**config.mk**
```make
export PLATFORM = asap7
export DESIGN_NAME = uart_tx_feeder
export DESIGN_NICKNAME = d
export VERILOG_FILES = /design/src/rtl/uart_tx_pkg.sv /design/src/rtl/uart_tx_fifo.sv /design/src/rtl/uart_tx_feeder.sv
export SDC_FILE = /design/constraint.sdc
export NUM_CORES = 1
export LEC_CHECK = 0
export BUFFER_PORTS_ARGS = -buffer_cell BUFx2_ASAP7_75t_R
export CAP_MARGIN = 20
export CORE_MARGIN = 1
export CORE_UTILIZATION = 40
export CORNER = WC
export CTS_CLUSTER_SIZE = 20
export DETAILED_ROUTE_END_ITERATION = 10
export PLACE_DENSITY = 0.67
export SLEW_MARGIN = 20
export SYNTH_ARGS = -nofsm -noshare
export SYNTH_HDL_FRONTEND = slang
export SYNTH_SLANG_ARGS = --single-unit
```
**constraint.sdc**
```tcl
# times in ps, capacitances in fF
create_clock -name CLK -period 510 [get_ports CLK]
set_input_delay 25.5 -clock CLK [delete_from_list [all_inputs] [get_ports CLK]]
set_output_delay 25.5 -clock CLK [all_outputs]
set_load 1 [all_outputs]
```
**src/rtl/uart_tx_pkg.sv**
```systemverilog
// Shared types and constants for the UART transmit feeder.
// The feeder FSM state type and the default data width live here so that the FIFO and the feeder agree on them.
package uart_tx_pkg;

    localparam int DATA_WIDTH_DEFAULT = 8;

    // Busy appears 2 cycles after Data_Valid, so the acknowledge window needs at least 3 cycles.
    localparam int ACK_TIMEOUT_MIN = 3;

    typedef enum logic [1:0] {
        F_IDLE      = 2'd0,
        F_ISSUE     = 2'd1,
        F_WAIT_ACK  = 2'd2,
        F_WAIT_DONE = 2'd3
    } feeder_state_t;

endpackage

```
**src/rtl/uart_tx_fifo.sv**
```systemverilog
// Single-clock byte FIFO with first-word-fall-through read data.
// The flags are registered from the next occupancy, so full, empty and level update on the same edge.
module uart_tx_fifo
    import uart_tx_pkg::*;
#(
    parameter int DATA_WIDTH = DATA_WIDTH_DEFAULT,
    parameter int DEPTH      = 8
) (
    input  logic                     CLK,
    input  logic                     RST,
    input  logic                     wr_en,
    input  logic [DATA_WIDTH-1:0]    wr_data,
    input  logic                     rd_en,
    output logic [DATA_WIDTH-1:0]    rd_data,
    output logic                     full,
    output logic                     empty,
    output logic [$clog2(DEPTH):0]   level
);

    localparam int AW = $clog2(DEPTH);

    logic [DATA_WIDTH-1:0] mem [DEPTH];
    logic [AW-1:0]         wr_ptr;
    logic [AW-1:0]         rd_ptr;
    logic [AW:0]           count;
    logic [AW:0]           count_nxt;
    logic                  do_wr;
    logic                  do_rd;

    assign do_wr   = wr_en && !full;
    assign do_rd   = rd_en && !empty;
    assign rd_data = mem[rd_ptr];
    assign level   = count;

    always_comb begin
        count_nxt = count + {{AW{1'b0}}, do_wr} - {{AW{1'b0}}, do_rd};
    end

    always_ff @(posedge CLK) begin
        if (do_wr) begin
            mem[wr_ptr] <= wr_data;
        end
    end

    // DEPTH is a power of two, so the pointers wrap on natural overflow.
    always_ff @(posedge CLK) begin
        if (RST) begin
            wr_ptr <= '0;
            rd_ptr <= '0;
            count  <= '0;
            full   <= 1'b0;
            empty  <= 1'b1;
        end else begin
            if (do_wr) begin
                wr_ptr <= wr_ptr + 1'b1;
            end
            if (do_rd) begin
                rd_ptr <= rd_ptr + 1'b1;
            end
            count <= count_nxt;
            full  <= (count_nxt == (AW+1)'(DEPTH));
            empty <= (count_nxt == '0);
        end
    end

endmodule

```
**src/rtl/uart_tx_feeder.sv**
```systemverilog
// Feeds queued bytes to the UART transmit FSM one frame at a time and flags overflow or a missing acknowledge.
// state       | meaning
// F_IDLE      | waiting for a queued byte
// F_ISSUE     | pop the head, pulse Data_Valid, latch P_DATA
// F_WAIT_ACK  | waiting up to ACK_TIMEOUT cycles for Busy to rise
// F_WAIT_DONE | frame in flight, waiting for Busy to fall
module uart_tx_feeder
    import uart_tx_pkg::*;
#(
    parameter int DATA_WIDTH  = DATA_WIDTH_DEFAULT,
    parameter int DEPTH       = 8,
    parameter int ACK_TIMEOUT = 4
) (
    input  logic                     CLK,
    input  logic                     RST,
    input  logic                     wr_en,
    input  logic [DATA_WIDTH-1:0]    wr_data,
    output logic                     full,
    output logic                     empty,
    output logic [$clog2(DEPTH):0]   level,
    input  logic                     Busy,
    output logic                     Data_Valid,
    output logic [DATA_WIDTH-1:0]    P_DATA,
    output logic                     ovf_err,
    output logic                     ack_err,
    input  logic                     err_clr
);

    localparam int CW = (ACK_TIMEOUT > 1) ? $clog2(ACK_TIMEOUT) : 1;
    localparam logic [CW-1:0] ACK_TC = CW'(ACK_TIMEOUT - 1);

    if (ACK_TIMEOUT < ACK_TIMEOUT_MIN || DEPTH < 2) begin : g_bad_params
        $error("uart_tx_feeder: ACK_TIMEOUT or DEPTH below minimum");
    end

    feeder_state_t         state;
    logic [CW-1:0]         ack_cnt;
    logic [DATA_WIDTH-1:0] head;
    logic                  pop;
    logic                  ack_set;
    logic                  ovf_set;

    assign pop     = (state == F_ISSUE) && !empty;
    assign ack_set = (state == F_WAIT_ACK) && !Busy && (ack_cnt == ACK_TC);
    assign ovf_set = wr_en && full;

    uart_tx_fifo #(
        .DATA_WIDTH (DATA_WIDTH),
        .DEPTH      (DEPTH)
    ) u_fifo (
        .CLK     (CLK),
        .RST     (RST),
        .wr_en   (wr_en),
        .wr_data (wr_data),
        .rd_en   (pop),
        .rd_data (head),
        .full    (full),
        .empty   (empty),
        .level   (level)
    );

    always_ff @(posedge CLK) begin
        if (RST) begin
            state      <= F_IDLE;
            Data_Valid <= 1'b0;
            P_DATA     <= '0;
            ack_cnt    <= '0;
        end else begin
            Data_Valid <= 1'b0;
            case (state)
                F_IDLE: begin
                    if (!empty) begin
                        state <= F_ISSUE;
                    end
                end
                F_ISSUE: begin
                    if (!empty) begin
                        Data_Valid <= 1'b1;
                        P_DATA     <= head;
                        ack_cnt    <= '0;
                        state      <= F_WAIT_ACK;
                    end else begin
                        state <= F_IDLE;
                    end
                end
                F_WAIT_ACK: begin
                    if (Busy) begin
                        state <= F_WAIT_DONE;
                    end else if (ack_cnt == ACK_TC) begin
                        state <= F_IDLE;
                    end else begin
                        ack_cnt <= ack_cnt + 1'b1;
                    end
                end
                F_WAIT_DONE: begin
                    if (!Busy) begin
                        state <= F_IDLE;
                    end
                end
                default: state <= F_IDLE;
            endcase
        end
    end

    // A set condition in the same cycle as err_clr keeps the flag set.
    always_ff @(posedge CLK) begin
        if (RST) begin
            ovf_err <= 1'b0;
            ack_err <= 1'b0;
        end else begin
            ovf_err <= ovf_set || (ovf_err && !err_clr);
            ack_err <= ack_set || (ack_err && !err_clr);
        end
    end

endmodule

```
==> impl_metrics.yaml, run 1 <==
clocking:
  numCtsBuffers: 9
  cts.sinks: 91
  h-tree-depth: 3
  cts_hold_buf: 27
  clock_latency_ps: 96
  cts_resized: 0
  clk_pin_slew_ps: 41
  cts_max_path_buffers: 2
  cts_tree: "done"
  post-cts-setup-buffers: 0
  cts_root_buf: "BUFx4"
drt:
  drt-m2-wl_um: 453
  drtPass1Iterations: 4
  route.m4.wl_um: 65
  vias_per_cell: 6.34
  drt-initial-drc-count: 126
  drcViolationCount: 0
  wl_m3_um: 479
  wl_per_cell_um: 1.70
  vias: 3853
  ant_nets: 0
  postRouteWirelength_mm: 1.04
synthesis:
  synth.yosys.warnings: 1
  postSynthCellCount: 460
  synth-seq-area-share_pct: 44.3
  synth_compound_area_share_pct: 20.5
  synth-seq-cells: 91
  yosys.area_share.xor_xnor_pct: 2.46
  synth-adder-area-share_pct: 0.341
  synth_simple_gate_area_share_pct: 23.4
  synthesis.nets: 474
  avgSynthCellArea_um2: 0.130
  syn_area_um2: 59.9
  ys_types: 34
  synth_comb_area_leader: "simple AND/OR/NAND/NOR gates"
grt:
  grtUsageTotal_pct: 6.69
  grt_pass1_wl_mm: 1.69
  grt_pass1_vias: 3573
  grt_max_degree: 27
  grt_remaining_overflow: 0
floorplan:
  start_util_pct: 40.4
  design.portCount: 30
  dieArea_um2: 203
  die_h_um: 14.2
  die_x_um: 14.2
  num_rows: 45
  coreArea_um2: 148
setup_path:
  startpoint: "state[1]"
  cp_top_family: "simple AND/OR/NAND/NOR gates"
  cp_slowest_cell: "DFFHQNx1"
  path_buf_inv: 0
  critPathLaunchType: "flop"
  crit_type: "flop to flop"
  cpMostUsedCell: "XNOR2x2"
  cp.required_ps: 583
  arrival_ps: 553
  endpoint_kind: "flop"
  max_stage_delay_ps: 96
  path_max_fanout: 5
  rr_startpoint: "state[1]"
  crit_chain: "AND2x4, NAND2x2, XNOR2x2, NAND2x1, FAx1, XNOR2x2, XNOR2x2, AND2x2, AND4x2"
sta:
  final.setup.tns_ps: 0
  fmax_ghz: 2.08
  slew_violations: 0
  skew_ps: 6.48
  finalHoldViolCount: 0
  min_period_ps: 481
  worstMarginPinSlew_ps: 238
  rsz0062_at_grt: "no"
  post-route-period-util_pct: 94.2
  slew_headroom_pct: 25.8
  setup_viol: 0
final_layout:
  multiInputGateArea_um2: 28.0
  register_area_um2: 26.6
  syn_to_final_growth_pct: 13.5
  fin_nets: 527
  drive_gt1_share_pct: 33.2
  finalNonFillerCells: 608
  num_antenna_cells: 0
  fillerInstances: 740
hold_path:
  holdCritStartpoint: "wr_data[2]"
  hp-class: "primary input to flop"
run_status:
  status: "finished, final reports clean"
pwr:
  leakagePower_nw: 847
  max-vdd-ir-drop_mv: 2.47
  power_w: 0.000560
  power_density_nw_per_um2: 8240
placed_design:
  place_inst: 564
  port_buffers: 29
  dp.final_hpwl_um: 692
  gp_congestion: 0.553
flow_run:
  drv_cap: 0
[cells by family after synthesis]
group	count (synthesis)
adder cells (fa/ha/maj)	1
flip-flops	91
buffers and inverters	86
XOR/XNOR	9
AND/OR/NAND/NOR	154
AO/OA/AOI/OAI	119
[through the flow]
stage	util (%)	setup WS [ps]	instance area [um^2]	hold WS, ps
final	45.8	29.4	68.0	7.26
after global routing	45.8	18.8	68.0	1.13
after CTS	45.8	30.4	67.9	2.25
after detailed placement	42.5	35.4	63.1	71.3
after global placement	42.4	47.2	62.8	71.4
after floorplan	-	38.5	59.9	37.8
[Yosys cell counts]
cell type  number  area share (%)
AO31x2          1            0.39
AND3x4          1            0.34
OA211x2        32             6.2
OAI21x1         1            0.19
OA21x2         27             4.6
NAND2x1        59             8.6
BUFx12f         1            0.44
AO32x2          1            0.22
NOR2x1         55             8.0
XNOR2x1         2            0.58
AOI21x1         2            0.39
BUFx2           5            0.61
AO21x1         51             7.5
DFFHQNx1       91              44
OR2x2           2            0.29
AOI211x1        2            0.58
AND4x2          1            0.19
INVx2           1           0.097
XNOR2x2         6             1.6
AND3x1          4            0.58
INVx4           1            0.15
INVx1          58             4.2
AND4x1          4            0.68
OR3x1           4            0.58
OR4x1          11             1.9
FAx1            1            0.34
AO22x1          2            0.44
NAND2x2         1            0.24
AND2x2         10             1.5
BUFx6f          3            0.73
AND2x4          2            0.49
BUFx3          12             1.8
BUFx4f          5            0.97
XOR2x2          1            0.27
[layout by cell type, fill, tap and decap left out, types with 2 or more instances in the layout]
master / synthesis / layout
OR4x1: 11 / 11
OA21x2: 27 / 27
NOR2x1: 55 / 55
AND2x4: 2 / 2
DFFHQNx1: 91 / 90
AO21x1: 51 / 51
AOI21x1: 2 / 2
OA211x2: 32 / 32
AND3x1: 4 / 4
OR3x1: 4 / 4
OR2x2: 2 / 2
AND2x2: 10 / 10
XNOR2x2: 6 / 6
BUFx6f: 3 / 4
XNOR2x1: 2 / 2
BUFx4: 0 / 9
AO22x1: 2 / 2
INVx1: 58 / 58
AND4x1: 4 / 4
BUFx24: 0 / 3
AOI211x1: 2 / 2
NAND2x1: 59 / 59
BUFx10: 0 / 2
BUFx2: 5 / 64
[tightest hold or removal path, delay by kind of cell]
kind,cells,cell delay (ps)
AOI/OAI and AO/OA,1,37
buffers and inverters,2,64
[state kept, by name (all words and copies together), names as in the netlist]
name and count:
u_fifo.rd_ptr 3, u_fifo.level 4, state 2, u_fifo.full 1, ovf_err 1, u_fifo.wr_ptr 3
ack_err 1, P_DATA 8, ack_cnt 2, u_fifo.mem 64, Data_Valid 1, u_fifo.empty 1
[worst paths after layout]
path,endpoint,slack (ps),depth (start not counted)
hold / removal,u_fifo.mem[6][2],7,3
setup reg to reg,u_fifo.full,29,9
hold reg to reg,u_fifo.mem[3][3],97,2
setup / recovery,u_fifo.full,29,9
[report_power, final]
group / switching [W] / internal (W)
Clock: 0.0000567 / 0.0000865
Sequential: 0.0000309 / 0.000236
Combinational: 0.0000611 / 0.0000875
[routing by layer]
layer / share of wire [%] / vias up / track usage, %
M2: 44 / 2075 / 15.3
M4: 6.3 / 31 / 1.84
M6: 0 / 0 / 0
M1: - / 1596 / -
M7: 0 / - / 0
M5: 3.6 / 0 / 2.81
M3: 46 / 151 / 12.8
[area by class of cell]
cell class,count,share of cell area (%)
inverters,60,3.95
clock inverters,1,0.172
repair buffers,68,7.79
flip-flops and latches,91,39.1
well taps,90,3.86
clock buffers,15,3.99
multi-input cells,283,41.1
(Power assumes the default switching activity.)
==> run 2: changes to the inputs <==
ABC_AREA = 1   (was unset)
PLACE_DENSITY = 0.66   (was 0.67)
==> run 2 against run 1 <==
Against the previous run: cell count rose by 5.4%; worst setup slack worse by 3.7 ps; combinational power is 46% higher; largest power group unchanged; fmax fell by 0.76%.
==> impl_metrics.yaml, run 2 <==
run_status:
  status: "finished, final reports clean"
grt:
  grt_pass1_wl_mm: 1.83
  grt_remaining_overflow: 0
  grt_pass1_vias: 3816
  grtUsageTotal_pct: 6.74
  grt_max_degree: 24
clocking:
  clock_latency_ps: 97
  numCtsBuffers: 9
  cts_root_buf: "BUFx4"
  h-tree-depth: 3
  cts_resized: 0
  cts_tree: "done"
  cts.sinks: 91
  cts_max_path_buffers: 2
  clk_pin_slew_ps: 42
floorplan:
  start_util_pct: 41.2
  num_rows: 46
  coreArea_um2: 157
  dieArea_um2: 216
  die_x_um: 14.7
  design.portCount: 30
  die_h_um: 14.7
placed_design:
  place_inst: 599
  gp_congestion: 0.551
  dp.final_hpwl_um: 781
  port_buffers: 29
  dpl_worst_slack_ps: 27.1
setup_path:
  r2r_cells: 10
  r2r_setup_slack_ps: 26
  crit_type: "flop to flop"
  startpoint: "state[1]"
  cp.required_ps: 584
  timing.rr.end: "u_fifo.full"
  endpoint_kind: "flop"
  critPathLaunchType: "flop"
  rr_startpoint: "state[1]"
  arrival_ps: 559
  path_max_fanout: 5
  critPathCapture: "u_fifo.full"
sta:
  fmax_ghz: 2.07
  worst_slack_ps: 25.8
  worstMarginPinSlew_ps: 230
  min_period_ps: 484
  setup_viol: 0
  slew_headroom_pct: 28.2
  slew_violations: 0
  post-route-period-util_pct: 94.9
  finalHoldViolCount: 0
  skew_ps: 7.06
synthesis:
  syn_area_um2: 64.6
  yosysTopAreaCell: "DFFHQNx1"
  synthFlopType: "DFFHQNx1"
  synth_comb_area_leader: "compound AO/OA/AOI/OAI gates"
  ys_types: 30
  netlist_top_cells_area: "DFFHQNx1 41%, AO21x1 9.6%, NOR2x1 8.1%, OAI21x1 5.1%, NAND2x1 4.3%"
  synth_top_area_share_pct: 41.1
  synth_compound_area_share_pct: 24.7
  async_flop_share_pct: 0
  synth.yosys.warnings: 1
  yosys.area_share.xor_xnor_pct: 0.497
  postSynthCellCount: 504
  synth_simple_gate_area_share_pct: 22.1
  synth-seq-area-share_pct: 41.1
  avgSynthCellArea_um2: 0.128
  synthesis.nets: 518
  synth-seq-cells: 91
  synth.top_cells.by_count: "91 x DFFHQNx1, 71 x AO21x1, 60 x INVx1, 60 x NOR2x1, 32 x NAND2x1"
  synth-adder-area-share_pct: 0.316
  yosys.cell_count.top_type: "DFFHQNx1"
pwr:
  leakagePower_nw: 840
  power_density_nw_per_um2: 8950
  max-vdd-ir-drop_mv: 2.04
final_layout:
  num_antenna_cells: 0
  finalNonFillerCells: 641
  drive_gt1_share_pct: 24.4
  final_common_cell: "DFFHQNx1"
  fillerInstances: 760
  regMostFlops: "u_fifo.mem"
  syn_to_final_growth_pct: 7.70
  largest_reg_flops: 64
  most-common-layout-cells: "91 x DFFHQNx1, 71 x AO21x1, 62 x BUFx2, 60 x INVx1, 60 x NOR2x1"
  fin_nets: 559
drt:
  wl_per_cell_um: 1.79
  postRouteWirelength_mm: 1.15
  drcViolationCount: 0
  drt-initial-drc-count: 78
  ant_nets: 0
  drtPass1Iterations: 4
  vias_per_cell: 6.51
  vias: 4176
hold_path:
  hp-class: "primary input to flop"
flow_run:
  drv_cap: 0
## run 2: worst min-delay path by stage
| stage | startpoint | endpoint | slack, ps | depth (start not counted) |
|---|---|---|---|---|
| 3_3_place_gp | wr_data[3] | u_fifo.mem[3][3] | 81 | 2 |
| 4_1_cts | err_clr | ack_err | 8 | 5 |
| 2_1_floorplan | wr_data[6] | u_fifo.mem[5][6] | 38 | 1 |
| 5_1_grt | err_clr | ack_err | 6 | 5 |
| 6_report | err_clr | ack_err | 11 | 5 |
| 3_5_place_dp | wr_data[3] | u_fifo.mem[5][3] | 80 | 2 |
## run 2: kinds of logic after synthesis
kind of cell,after synthesis
simple gates,154
flops,91
compound gates,158
fa+ha+maj,1
buf+inv,98
xor+xnor,2
## run 2: critical path, stage by stage, from the launching register on
cell and delay, ps:
DFFHQNx1 115, NAND2x2 34, NOR2x2 21, NAND2x1 22, AOI21x1 39, INVx1 31, FAx1 84, BUFx3 39
NOR3x1 23, OAI21x1 28, NOR3x1 23
## run 2: metrics by stage
stage	hold WS [ps]	total power (W)	utilization (%)	cell area (um^2)	TNS, ps
2_1_floorplan	38.2	0.000496	-	64.6	0
3_3_place_gp	80.6	0.000515	41.7	65.5	0
3_5_place_dp	80.4	0.000518	41.7	65.5	0
4_1_cts	7.69	0.000623	44.3	69.5	0
5_1_grt	5.62	0.000645	44.3	69.6	-0.619
6_report	10.9	0.000623	44.3	69.6	0
## run 2: where the power goes
group | total (W) | switching (W) | internal, W
Sequential | 0.000299 | 0.0000394 | 0.000259
Combinational | 0.000217 | 0.000110 | 0.000107
Clock | 0.000107 | 0.0000611 | 0.0000457
## run 2: metal layers
layer,wire length [um],vias to the layer above,global-route usage [%]
M5,23,0,2.11
M7,0,-,0
M4,92,23,1.95
M2,546,2259,17.5
M3,486,184,11.6
M6,0,0,0
M1,-,1710,-
## run 2: cell type report
cell class / instances / area, um^2 / area share (%)
clock buffers: 10 / 1.36 / 1.95
clock inverters: 5 / 0.729 / 1.05
flip-flops and latches: 91 / 26.5 / 38.1
inverters: 65 / 2.92 / 4.19
multi-input cells: 315 / 30.7 / 44.2
well taps: 92 / 2.68 / 3.86
repair buffers: 63 / 4.61 / 6.62
## run 2: repair_timing
item | CTS | global route
setup buffers | 0 | 1
setup endpoints to repair | 0 | 2
endpoints found under the hold margin | 55 | 0
hold buffers | 26 | 0
